$ cat config.mk
export PLATFORM = ihp-sg13g2
export DESIGN_NAME = elm_hidden_neuron
export DESIGN_NICKNAME = d
export VERILOG_FILES = /design/src/rtl/elm_pkg.sv /design/src/rtl/elm_sat_add.sv /design/src/rtl/elm_hidden_neuron.sv
export SDC_FILE = /design/constraint.sdc
export NUM_CORES = 1
export LEC_CHECK = 0
export ABC_CLOCK_PERIOD_IN_PS = 7670
export BUFFER_PORTS_ARGS = -buffer_cell sg13g2_buf_1
export CAP_MARGIN = 5
export CELL_PAD_IN_SITES_DETAIL_PLACEMENT = 1
export CELL_PAD_IN_SITES_GLOBAL_PLACEMENT = 1
export CORE_MARGIN = 30
export CORE_UTILIZATION = 54
export CTS_CLUSTER_DIAMETER = 60
export DETAILED_ROUTE_END_ITERATION = 10
export GPL_ROUTABILITY_DRIVEN = 0
export HOLD_SLACK_MARGIN = 0.03
export PLACE_DENSITY_LB_ADDON = 0.25
export REMOVE_ABC_BUFFERS = 1
export SLEW_MARGIN = 5
export SYNTH_ARGS = -nofsm -noshare
export SYNTH_HDL_FRONTEND = slang
export SYNTH_SLANG_ARGS = --single-unit
$ cat constraint.sdc
create_clock -name clk -period 7.67 [get_ports clk]
set_input_delay 0.767 -clock clk [delete_from_list [all_inputs] [get_ports clk]]
set_output_delay 0.767 -clock clk [all_outputs]
set_load 0.1 [all_outputs]
$ cat src/rtl/elm_pkg.sv
// Shared defaults for the ELM datapath: operand width, fractional bits and saturation limits.
package elm_pkg;

  localparam int DATA_WIDTH = 16;
  localparam int FRAC_BITS  = 8;

  localparam logic signed [DATA_WIDTH-1:0] SAT_MAX = {1'b0, {(DATA_WIDTH-1){1'b1}}};
  localparam logic signed [DATA_WIDTH-1:0] SAT_MIN = {1'b1, {(DATA_WIDTH-1){1'b0}}};

endpackage

$ cat src/rtl/elm_sat_add.sv
// Combinational signed adder that clamps to the WIDTH-bit range instead of wrapping.
module elm_sat_add
  import elm_pkg::*;
#(
  parameter int WIDTH = DATA_WIDTH
) (
  input  logic [WIDTH-1:0] a,
  input  logic [WIDTH-1:0] b,
  output logic [WIDTH-1:0] y
);

  logic [WIDTH:0] s;

  assign s = {a[WIDTH-1], a} + {b[WIDTH-1], b};

  // The two top bits of the widened sum disagree exactly when the narrow result overflowed.
  always_comb begin
    y = s[WIDTH-1:0];
    if (s[WIDTH] != s[WIDTH-1])
      y = s[WIDTH] ? {1'b1, {(WIDTH-1){1'b0}}} : {1'b0, {(WIDTH-1){1'b1}}};
  end

endmodule

$ cat src/rtl/elm_hidden_neuron.sv
// ELM hidden neuron: weight fetch, saturating MAC, bias add, optional ReLU (ELM_RELU_EN); 4 cycles last sample to outvalid.
// No backpressure: one sample per cycle when myinputValid is high; gaps just stall the empty stages.
module elm_hidden_neuron
  import elm_pkg::*;
#(
  parameter int numWeight    = 784,
  parameter int addressWidth = 10,
  parameter int dataWidth    = DATA_WIDTH,
  parameter int fracBits     = FRAC_BITS
) (
  input  logic                    clk,
  input  logic                    rst,
  input  logic [dataWidth-1:0]    myinput,
  input  logic                    myinputValid,
  input  logic [dataWidth-1:0]    bias,
  output logic                    ren,
  output logic [addressWidth:0]   raddr,
  input  logic [dataWidth-1:0]    wout,
  output logic [dataWidth-1:0]    out,
  output logic                    outvalid
);

  localparam logic [addressWidth:0] WLAST = (addressWidth+1)'(numWeight - 1);
  localparam logic [dataWidth-1:0] DMAX = {1'b0, {(dataWidth-1){1'b1}}};
  localparam logic [dataWidth-1:0] DMIN = {1'b1, {(dataWidth-1){1'b0}}};
  localparam logic signed [2*dataWidth-1:0] PMAX = {{(dataWidth+1){1'b0}}, {(dataWidth-1){1'b1}}};
  localparam logic signed [2*dataWidth-1:0] PMIN = {{(dataWidth+1){1'b1}}, {(dataWidth-1){1'b0}}};

  logic [addressWidth:0]      wcnt;
  logic [dataWidth-1:0]       in_r, mul_r, sum, mul_next, acc_sum, r, act;
  logic                       v1, first1, last1;
  logic                       v2, first2, last2;
  logic                       fin;
  logic [2*dataWidth-1:0]     prod;
  logic signed [2*dataWidth-1:0] prod_sh;

  assign ren   = myinputValid;
  assign raddr = wcnt;

  // Sign-extended operands so the low 2*dataWidth bits of the product are the signed product.
  assign prod    = {{dataWidth{in_r[dataWidth-1]}}, in_r} * {{dataWidth{wout[dataWidth-1]}}, wout};
  assign prod_sh = $signed(prod) >>> fracBits;

  always_comb begin
    mul_next = prod_sh[dataWidth-1:0];
    if (prod_sh > PMAX)
      mul_next = DMAX;
    else if (prod_sh < PMIN)
      mul_next = DMIN;
  end

  elm_sat_add #(.WIDTH(dataWidth)) u_acc (
    .a (sum),
    .b (mul_r),
    .y (acc_sum)
  );

  elm_sat_add #(.WIDTH(dataWidth)) u_bias (
    .a (sum),
    .b (bias),
    .y (r)
  );

`ifdef ELM_RELU_EN
  assign act = r[dataWidth-1] ? '0 : r;
`else
  assign act = r;
`endif

  always_ff @(posedge clk or posedge rst) begin
    if (rst) begin
      wcnt     <= '0;
      in_r     <= '0;
      v1       <= 1'b0;
      first1   <= 1'b0;
      last1    <= 1'b0;
      mul_r    <= '0;
      v2       <= 1'b0;
      first2   <= 1'b0;
      last2    <= 1'b0;
      sum      <= '0;
      fin      <= 1'b0;
      out      <= '0;
      outvalid <= 1'b0;
    end else begin
      v1 <= myinputValid;
      if (myinputValid) begin
        in_r   <= myinput;
        first1 <= (wcnt == '0);
        last1  <= (wcnt == WLAST);
        wcnt   <= (wcnt == WLAST) ? '0 : wcnt + 1'b1;
      end

      v2 <= v1;
      if (v1) begin
        mul_r  <= mul_next;
        first2 <= first1;
        last2  <= last1;
      end

      // A new vector's first product may overwrite sum while fin still reads the old value.
      if (v2)
        sum <= first2 ? mul_r : acc_sum;
      fin <= v2 & last2;

      outvalid <= fin;
      if (fin)
        out <= act;
    end
  end

endmodule

==> results of run 1 <==
[final cells by class]
class	instances	area [sq um]	share of cell area, %
clock inverter	13	70.8	0.207
inverter	112	610	1.78
clock buffer	17	749	2.19
multi-input combinational	2572	26800	78.2
sequential	83	4070	11.9
timing repair buffer	268	1950	5.69
[cell usage in the layout (no fill, tap or decap), types with 92 or more instances in the layout]
cell type / synthesis / layout
nand2_1: 465 / 465
xnor2_1: 413 / 413
o21ai_1: 316 / 316
buf_1: 214 / 268
a21oi_1: 205 / 205
nor2_1: 191 / 191
xor2_1: 143 / 143
inv_1: 112 / 125
a22oi_1: 99 / 99
nand3_1: 92 / 92
[stage by stage]
step | std cells | hold slack (ps) | setup WS (ps) | cell area (sq um)
4_1_cts | 3065 | 231 | 1640 | 34200
2_1_floorplan | 2767 | 210 | 2240 | 31400
3_5_place_dp | 3035 | 224 | 1340 | 33400
6_report | 3065 | 226 | 1550 | 34200
3_3_place_gp | 3035 | 220 | 1660 | 33400
5_1_grt | 3065 | 243 | 1040 | 34200
[per-layer routing]
metal | share of wire [%] | GRT usage (%)
Metal3 | 43 | 16.7
Metal2 | 53 | 26.5
Metal4 | 3.7 | 0.268
Metal5 | 0.022 | 0
[power by group through the flow]
stage	clock, mW	combinational, mW	sequential [mW]
global route	0.520	6.12	0.842
global placement	0	5.19	0.828
finish	0.491	5.54	0.830
floorplan	0	4.23	0.911
detailed placement	0	5.48	0.834
CTS	0.503	5.50	0.830
[worst register-to-register path: cells and delay by family (launching register included)]
kind / cells / stage delay (ps)
xor gates and xnor gates: 4 / 630
and+or+nand+nor: 9 / 1480
DFF: 1 / 260
buffers and inverters: 5 / 1010
AOI/OAI and AO/OA: 13 / 2230
[final timing paths]
kind | startpoint | endpoint | slack [ps] | cells after the start
setup / recovery | wout[5] | mul_r[1] | 1550 | 33
hold / removal | fin | outvalid | 230 | 0
setup reg to reg | in_r[11] | mul_r[1] | 1900 | 31
hold reg to reg | fin | outvalid | 230 | 0
max in group asynchronous | rst | mul_r[11] | 5890 | 6
min in group asynchronous | rst | raddr[2] | 810 | 2
[kinds of logic (layout without fill, tap and decap cells)]
kind of cell	Yosys count	after routing	synth area share (%)
AND/OR/NAND/NOR	1219	1219	29.7
AO/OA/AOI/OAI	766	766	22.3
XOR/XNOR	556	556	23.1
buffers and inverters	467	410	11.7
flip-flops	83	83	11.6
multiplexers	31	31	1.61
[registers in the layout, indices dropped and copies added, names as in the netlist, 11 cells and up]
name	flops
in_r	16
mul_r	16
out	16
raddr	11
sum	16
==> results.py, run 1 <==
metrics = {
    "timing": {
        "finalHoldViolCount": 0,
        "setup-tns-final_ps": 0,
        "setup_viol": 0,
        "fanout_violations": 1,
        "timing.final.max_slew_violations": 0,
        "rsz0062_at_grt": "false",
        "tightest_slew_ps": 673,
        "slew_headroom_pct": 73.2,
        "min_period_ps": 6120,
        "fin_skew_ps": 12.4,
        "max_freq_mhz": 163,
        "finalCritPeriodShare_pct": 79.8,
    },
    "critical_path": {
        "setup.worst_path.end_class": "register",
        "path_delay_family": "simple AND/OR/NAND/NOR gates",
        "crit_slowest_cell": "nor4_1",
        "critical_path_class": "input pin to register",
        "path_common_cell": "buf_1",
        "cp_max_fo": 8,
        "cp_data_required_time_ps": 7840,
        "max_stage_delay_ps": 550,
        "cp.buffers_inverters": 7,
        "start_kind": "input pin",
        "arrival_ps": 6290,
    },
    "status": {
        "violations": "fanout limit",
        "outcome": "finished, violations left",
    },
    "clocking": {
        "cts_max_path_buffers": 2,
        "clk_latency_ps": 310,
        "ctsResizeCount": 0,
        "cts_setup_buffers": 0,
        "clkSlewWorstSetupHoldPaths_ps": 30,
        "cts_sinks": 83,
        "cts-htree-levels": 4,
        "tritoncts": "built",
        "ctsHoldBuffers": 0,
        "cts_inserted_buffers": 17,
        "cts-root-buf": "buf_8",
    },
    "yosys": {
        "ys_top_cells_by_area": "xnor2_1 (17%), dfrbpq_1 (12%), nand2_1 (9.7%)",
        "avgSynthCellArea_sq_um": 11.2,
        "synth-main-ff-cell": "dfrbpq_1",
        "synthMostInstantiatedCell": "nand2_1",
        "ys_warn_count": 1,
        "synthesis.area_sq_um": 34900,
        "seq_area_frac_synth_pct": 11.6,
        "ys_seq_elements": 83,
        "synth_top_area_share_pct": 17.2,
        "netlist_top_cells_count": "nand2_1 (465), xnor2_1 (413), o21ai_1 (316), buf_1 (214), a21oi_1 (205)",
        "synthCells": 3122,
        "synth.distinct_cells": 35,
        "yosys.area.top_type": "xnor2_1",
    },
    "global_route": {
        "grt_max_degree": 17,
        "grt_pass1_wl_mm": 129,
        "grt_pass1_vias": 20300,
        "antenna_found_initial": 0,
        "grtUsageTotal_pct": 10.6,
        "grt.overflow.total": 0,
    },
    "die": {
        "dieArea_sq_um": 98800,
        "initial_utilization_pct": 54.3,
        "die_h_microns": 314,
        "n_tap_cell": 0,
        "die_x_microns": 314,
        "core_area_sq_um": 64300,
        "ioPinCount": 80,
        "rows": 67,
    },
    "route": {
        "wl_metal2_mm": 43.4,
        "drc_errors": 0,
        "drtAntennaViolNets": 0,
        "vias": 20200,
        "wl_mm": 82.0,
        "metal4WireLength_mm": 3.06,
        "routed_wire_length_per_instance_microns": 26.7,
        "dr.pass1.iters": 4,
        "vias_per_cell": 6.60,
        "drtIter0Drc": 1266,
        "wl_metal3_mm": 35.5,
    },
    "hold_path": {
        "hp-class": "register to register",
    },
    "power_and_ir_drop": {
        "p_per_area_nw_per_um2": 201,
        "switching_share_pct": 52.7,
        "pwr-share-comb_pct": 80.8,
        "total_power_mw": 6.86,
        "leakage_nw": 1670,
        "seq_power_share_pct": 12.1,
        "internal-power_mw": 3.25,
        "vdd_drop_max_uv": 12100,
        "p_sw_mw": 3.62,
        "clockPowerShare_pct": 7.1,
    },
    "layout": {
        "fillCellCount": 5122,
        "syn_to_final_growth_pct": -2.02,
        "n_antenna_cell": 0,
        "final_nets": 3105,
        "post-route-util_pct": 53.2,
        "drive_above_1_share_pct": 0.881,
    },
    "job": {
        "maxCapViolCount": 0,
    },
    "placed_design": {
        "dpl.hpwl_mm": 69.9,
        "io_buffers": 79,
    },
}
Power figures use the tool's default switching activity.
==> run 2, diff against run 1 <==
--- a/config.mk
+++ b/config.mk
@@ -5,13 +5,13 @@
 export SDC_FILE = /design/constraint.sdc
 export NUM_CORES = 1
 export LEC_CHECK = 0
-export ABC_CLOCK_PERIOD_IN_PS = 7670
+export ABC_CLOCK_PERIOD_IN_PS = 6000
 export BUFFER_PORTS_ARGS = -buffer_cell sg13g2_buf_1
 export CAP_MARGIN = 5
 export CELL_PAD_IN_SITES_DETAIL_PLACEMENT = 1
 export CELL_PAD_IN_SITES_GLOBAL_PLACEMENT = 1
 export CORE_MARGIN = 30
-export CORE_UTILIZATION = 54
+export CORE_UTILIZATION = 50
 export CTS_CLUSTER_DIAMETER = 60
 export DETAILED_ROUTE_END_ITERATION = 10
 export GPL_ROUTABILITY_DRIVEN = 0
==> constraint.sdc (replaced) <==
create_clock -name clk -period 6 [get_ports clk]
set_input_delay 0.6 -clock clk [delete_from_list [all_inputs] [get_ports clk]]
set_output_delay 0.6 -clock clk [all_outputs]
set_load 0.1 [all_outputs]
==> results.py, run 2 (synthesis results as in run 1) <==
metrics = {
    "layout": {
        "syn_to_final_growth_pct": -1.80,
        "final_cell_mix": "nand2_1 (465), xnor2_1 (413), o21ai_1 (316)",
        "n_antenna_cell": 0,
        "drive_above_1_share_pct": 1.20,
        "final_common_cell": "nand2_1",
        "multi_input_area_sq_um": 26800,
        "final_nets": 3113,
        "fillCellCount": 5471,
        "regArea_sq_um": 4070,
    },
    "die": {
        "rows": 69,
        "n_tap_cell": 0,
        "die_h_microns": 324,
        "initial_utilization_pct": 50.7,
        "die_x_microns": 324,
        "dieArea_sq_um": 105000,
        "core_area_sq_um": 68900,
        "ioPinCount": 80,
    },
    "global_route": {
        "grtUsageTotal_pct": 9.84,
        "antenna_found_initial": 0,
        "grt_pass1_vias": 20100,
        "grt_max_degree": 17,
        "grt_pass1_wl_mm": 129,
        "grt.overflow.total": 0,
    },
    "clocking": {
        "cts-root-buf": "buf_8",
        "tritoncts": "built",
        "cts_sinks": 83,
        "ctsHoldBuffers": 0,
        "clk_latency_ps": 320,
        "cts-htree-levels": 4,
        "ctsResizeCount": 0,
        "clkSlewWorstSetupHoldPaths_ps": 30,
        "cts_inserted_buffers": 17,
        "cts_max_path_buffers": 2,
        "cts_setup_buffers": 0,
    },
    "status": {
        "outcome": "finished, violations left",
        "violations": "fanout limit",
    },
    "critical_path": {
        "cp_max_fo": 8,
        "setup.worst_path.end_class": "register",
        "start_kind": "input pin",
        "cp_data_required_time_ps": 6170,
        "arrival_ps": 5750,
        "critical_path_class": "input pin to register",
    },
    "route": {
        "metal4WireLength_mm": 3.15,
        "routed_wire_length_per_instance_microns": 26.8,
        "vias_per_cell": 6.54,
        "drtAntennaViolNets": 0,
        "wl_metal3_mm": 36.5,
        "wl_metal2_mm": 42.7,
        "wl_mm": 82.3,
        "dr.pass1.iters": 5,
        "vias": 20100,
        "drtIter0Drc": 1108,
        "drc_errors": 0,
    },
    "power_and_ir_drop": {
        "p_per_area_nw_per_um2": 256,
        "vdd_drop_max_uv": 8710,
        "leakage_nw": 1950,
    },
    "placed_design": {
        "io_buffers": 79,
        "dpl.hpwl_mm": 69.9,
    },
    "timing": {
        "max_freq_mhz": 179,
        "setup-tns-final_ps": 0,
        "slew_headroom_pct": 81.5,
        "timing.final.max_slew_violations": 0,
        "min_period_ps": 5580,
        "fin_skew_ps": 26.9,
        "rsz0062_at_grt": "false",
        "finalHoldViolCount": 0,
        "setup_viol": 0,
        "whs_ps": 227,
        "fanout_violations": 1,
        "finalCritPeriodShare_pct": 93.0,
        "tightest_slew_ps": 465,
    },
    "job": {
        "maxCapViolCount": 0,
    },
    "hold_path": {
        "hp-class": "register to register",
    },
}
[run 2: changes by cell type in the layout (fill, tap and decap cells not counted)]
cell / previous run / this run
buf_2: 0 / 10
buf_1: 268 / 266
[run 2: critical path, cell delays in order]
cell and delay [ps]:
buf_1 180, xnor2_1 380, xnor2_1 400, a22oi_1 240, xnor2_1 200, a221oi_1 170, or2_1 140, xnor2_1 160
xor2_1 220, xor2_1 270, a221oi_1 250, a221oi_1 200, a22oi_1 100, a221oi_1 160, nand4_1 180, a21oi_2 150
a21oi_2 110, o21ai_1 140, and3_2 180, o21ai_1 170, o21ai_1 140, a21o_2 130, nand3_1 120, xnor2_1 190
o21ai_1 120, buf_2 150, buf_1 190, a22oi_1 100
[run 2: path summary, 6_finish.rpt]
kind	start	end	slack (ps)	cells past startpoint
setup / recovery	wout[1]	mul_r[4]	420	28
hold / removal	fin	outvalid	230	0
setup reg to reg	in_r[10]	mul_r[4]	530	30
hold reg to reg	fin	outvalid	230	0
max in group asynchronous	rst	in_r[1]	4500	6
min in group asynchronous	rst	sum[3]	720	3
[run 2: power breakdown]
part | internal [mW] | switching [mW] | total, mW
sequential | 0.957 | 0.105 | 1.06
clock | 0.407 | 0.219 | 0.628
combinational | 2.80 | 4.28 | 7.08
total | 4.16 | 4.60 | 8.77
[run 2: final cells by class]
type	count	area share, %
repair buffers	276	5.90
inverters	112	1.78
flip-flops and latches	83	11.9
clock inverters	13	0.206
multi-input cells	2572	78.1
clock buffers	17	2.19
[run 2: through the flow]
stage / cells / utilization [%] / power, mW / worst slack [ps] / instance area (sq um)
2_1_floorplan: 2767 / - / 6.58 / 741 / 31400
3_3_place_gp: 3043 / 48.6 / 7.73 / 424 / 33500
3_5_place_dp: 3043 / 48.6 / 8.08 / 172 / 33500
4_1_cts: 3073 / 49.8 / 8.74 / 492 / 34300
5_1_grt: 3073 / 49.8 / 9.60 / 15.8 / 34300
6_report: 3073 / 49.8 / 8.77 / 420 / 34300
[run 2: per-layer routing]
metal   part of all wire, %  global-route usage [%]  vias to the layer above
Metal5                    0                       0                        -
Metal4                  3.8                   0.279                        0
Metal3                   44                    15.8                      417
Metal2                   52                    24.1                     9317
Metal1                    -                       -                    10400
==> run 3, diff against run 2 <==
--- a/config.mk
+++ b/config.mk
@@ -11,7 +11,7 @@
 export CELL_PAD_IN_SITES_DETAIL_PLACEMENT = 1
 export CELL_PAD_IN_SITES_GLOBAL_PLACEMENT = 1
 export CORE_MARGIN = 30
-export CORE_UTILIZATION = 50
+export CORE_UTILIZATION = 30
 export CTS_CLUSTER_DIAMETER = 60
 export DETAILED_ROUTE_END_ITERATION = 10
 export GPL_ROUTABILITY_DRIVEN = 0
==> results.py, run 3 (synthesis results as in run 1) <==
metrics = {
    "clocking": {
        "ctsHoldBuffers": 0,
        "cts-root-buf": "buf_16",
        "cts_sinks": 83,
        "cts_inserted_buffers": 17,
        "clkSlewWorstSetupHoldPaths_ps": 30,
        "cts-htree-levels": 4,
        "cts_max_path_buffers": 2,
        "tritoncts": "built",
        "clk_latency_ps": 230,
    },
    "power_and_ir_drop": {
        "vdd_drop_max_uv": 10100,
        "leakage_nw": 4880,
        "p_per_area_nw_per_um2": 256,
    },
    "route": {
        "vias": 20200,
        "metal4WireLength_mm": 2.02,
        "dr.pass1.iters": 4,
        "wl_metal3_mm": 39.5,
        "wl_mm": 88.7,
        "routed_wire_length_per_instance_microns": 28.4,
        "drc_errors": 0,
        "drtAntennaViolNets": 0,
        "drtIter0Drc": 979,
        "wl_metal2_mm": 47.2,
        "vias_per_cell": 6.46,
    },
    "critical_path": {
        "reg2reg_slack_ps": 640,
        "max_stage_delay_ps": 300,
        "cp_data_required_time_ps": 6090,
        "crit_slowest_cell": "or4_1",
        "timing.rr.start": "in_r[8]",
        "arrival_ps": 5580,
        "critical_path_class": "input pin to register",
        "cp_max_fo": 8,
        "rr_worst_depth": 30,
        "r2r_end": "mul_r[0]",
        "start_kind": "input pin",
        "setup.worst_path.end_class": "register",
        "path_common_cell": "o21ai_1",
    },
    "die": {
        "n_tap_cell": 0,
        "rows": 90,
        "ioPinCount": 80,
        "initial_utilization_pct": 30.1,
        "core_area_sq_um": 116000,
        "die_x_microns": 401,
        "die_h_microns": 401,
        "dieArea_sq_um": 161000,
    },
    "layout": {
        "syn_to_final_growth_pct": -0.551,
        "drive_above_1_share_pct": 1.57,
        "fillCellCount": 9110,
        "post-route-util_pct": 29.9,
        "final_nets": 3160,
        "final_cell_mix": "nand2_1 (465), xnor2_1 (413), o21ai_1 (316)",
        "multi_input_area_sq_um": 26800,
        "n_antenna_cell": 0,
        "final_common_cell": "nand2_1",
        "final_cells": 3120,
        "stdcell_area_sq_um": 34700,
        "regArea_sq_um": 4070,
    },
    "timing": {
        "slew_headroom_pct": 78.5,
        "fin_skew_ps": 12.9,
        "tightest_slew_ps": 539,
        "setup_viol": 0,
        "fanout_violations": 1,
        "max_freq_mhz": 182,
        "timing.final.max_slew_violations": 0,
        "min_period_ps": 5490,
        "setup_slack_ps": 510,
        "finalHoldViolCount": 0,
        "finalCritPeriodShare_pct": 91.5,
    },
    "global_route": {
        "antenna_found_initial": 2,
        "grt_max_degree": 17,
        "grtUsageTotal_pct": 7.11,
        "grt_pass1_wl_mm": 139,
        "grt_pass1_vias": 20800,
        "grt.overflow.total": 0,
    },
    "job": {
        "maxCapViolCount": 0,
    },
    "placed_design": {
        "dp_cells": 3074,
        "io_buffers": 79,
        "dpl.hpwl_mm": 76.3,
        "post-place-ws_ps": 99.0,
        "dpl_cell_area_sq_um": 33700,
    },
    "hold_path": {
        "holdPathEnd": "outvalid",
        "whs_path_depth": 0,
        "hold_start": "fin",
        "hp-class": "register to register",
    },
    "status": {
        "outcome": "finished, violations left",
        "violations": "fanout limit",
    },
}
-- run 3: what timing repair did --
action | in CTS | in global routing
resized for setup | 0 | 1
setup endpoints to repair | 0 | 11
setup buffers | 0 | 16
-- run 3: report_power, final --
part           switching (mW)  total, mW  internal, mW
sequential              0.114       1.07         0.958
combinational            4.31       7.18          2.88
clock                   0.219      0.639         0.415
-- run 3: worst max path at each step --
| stage | cells past startpoint | to | slack (ps) | start |
|---|---|---|---|---|
| 2_1_floorplan | 24 | mul_r[0] | 740 | wout[1] |
| 3_3_place_gp | 31 | mul_r[0] | 260 | wout[7] |
| 3_5_place_dp | 31 | mul_r[2] | 100 | wout[7] |
| 4_1_cts | 31 | mul_r[2] | 350 | wout[7] |
| 5_1_grt | 31 | mul_r[1] | -4 | wout[1] |
| 6_report | 31 | mul_r[0] | 510 | wout[1] |
-- run 3: metal layers --
| layer | vias up | share of wire, % | global-route usage [%] |
|---|---|---|---|
| Metal1 | 10500 | - | - |
| Metal2 | 9392 | 53 | 17.5 |
| Metal3 | 326 | 45 | 11.5 |
| Metal4 | 2 | 2.3 | 0.0417 |
| Metal5 | - | 0.0090 | 0 |
-- run 3: area by class of cell --
cell class / count / share of cell area [%]
Clock buffer: 17 / 2.22
Inverter: 112 / 1.76
Multi-Input combinational cell: 2572 / 77.1
Timing Repair Buffer: 323 / 7.01
Sequential cell: 83 / 11.7
Clock inverter: 13 / 0.204
-- run 3: critical path, delay by kind of cell --
kind	cells	cell delay, ps
buf+inv	5	940
xor+xnor	7	1260
compound gates	12	1660
simple gates	7	1100
-- run 3: per-stage QoR --
stage | power (mW) | setup TNS, ps | hold slack, ps
floorplan | 6.58 | 0 | 210
global placement | 7.96 | 0 | 254
finish | 8.90 | 0 | 256
CTS | 8.89 | 0 | 255
global route | 9.86 | -4.10 | 261
detailed placement | 8.22 | 0 | 255
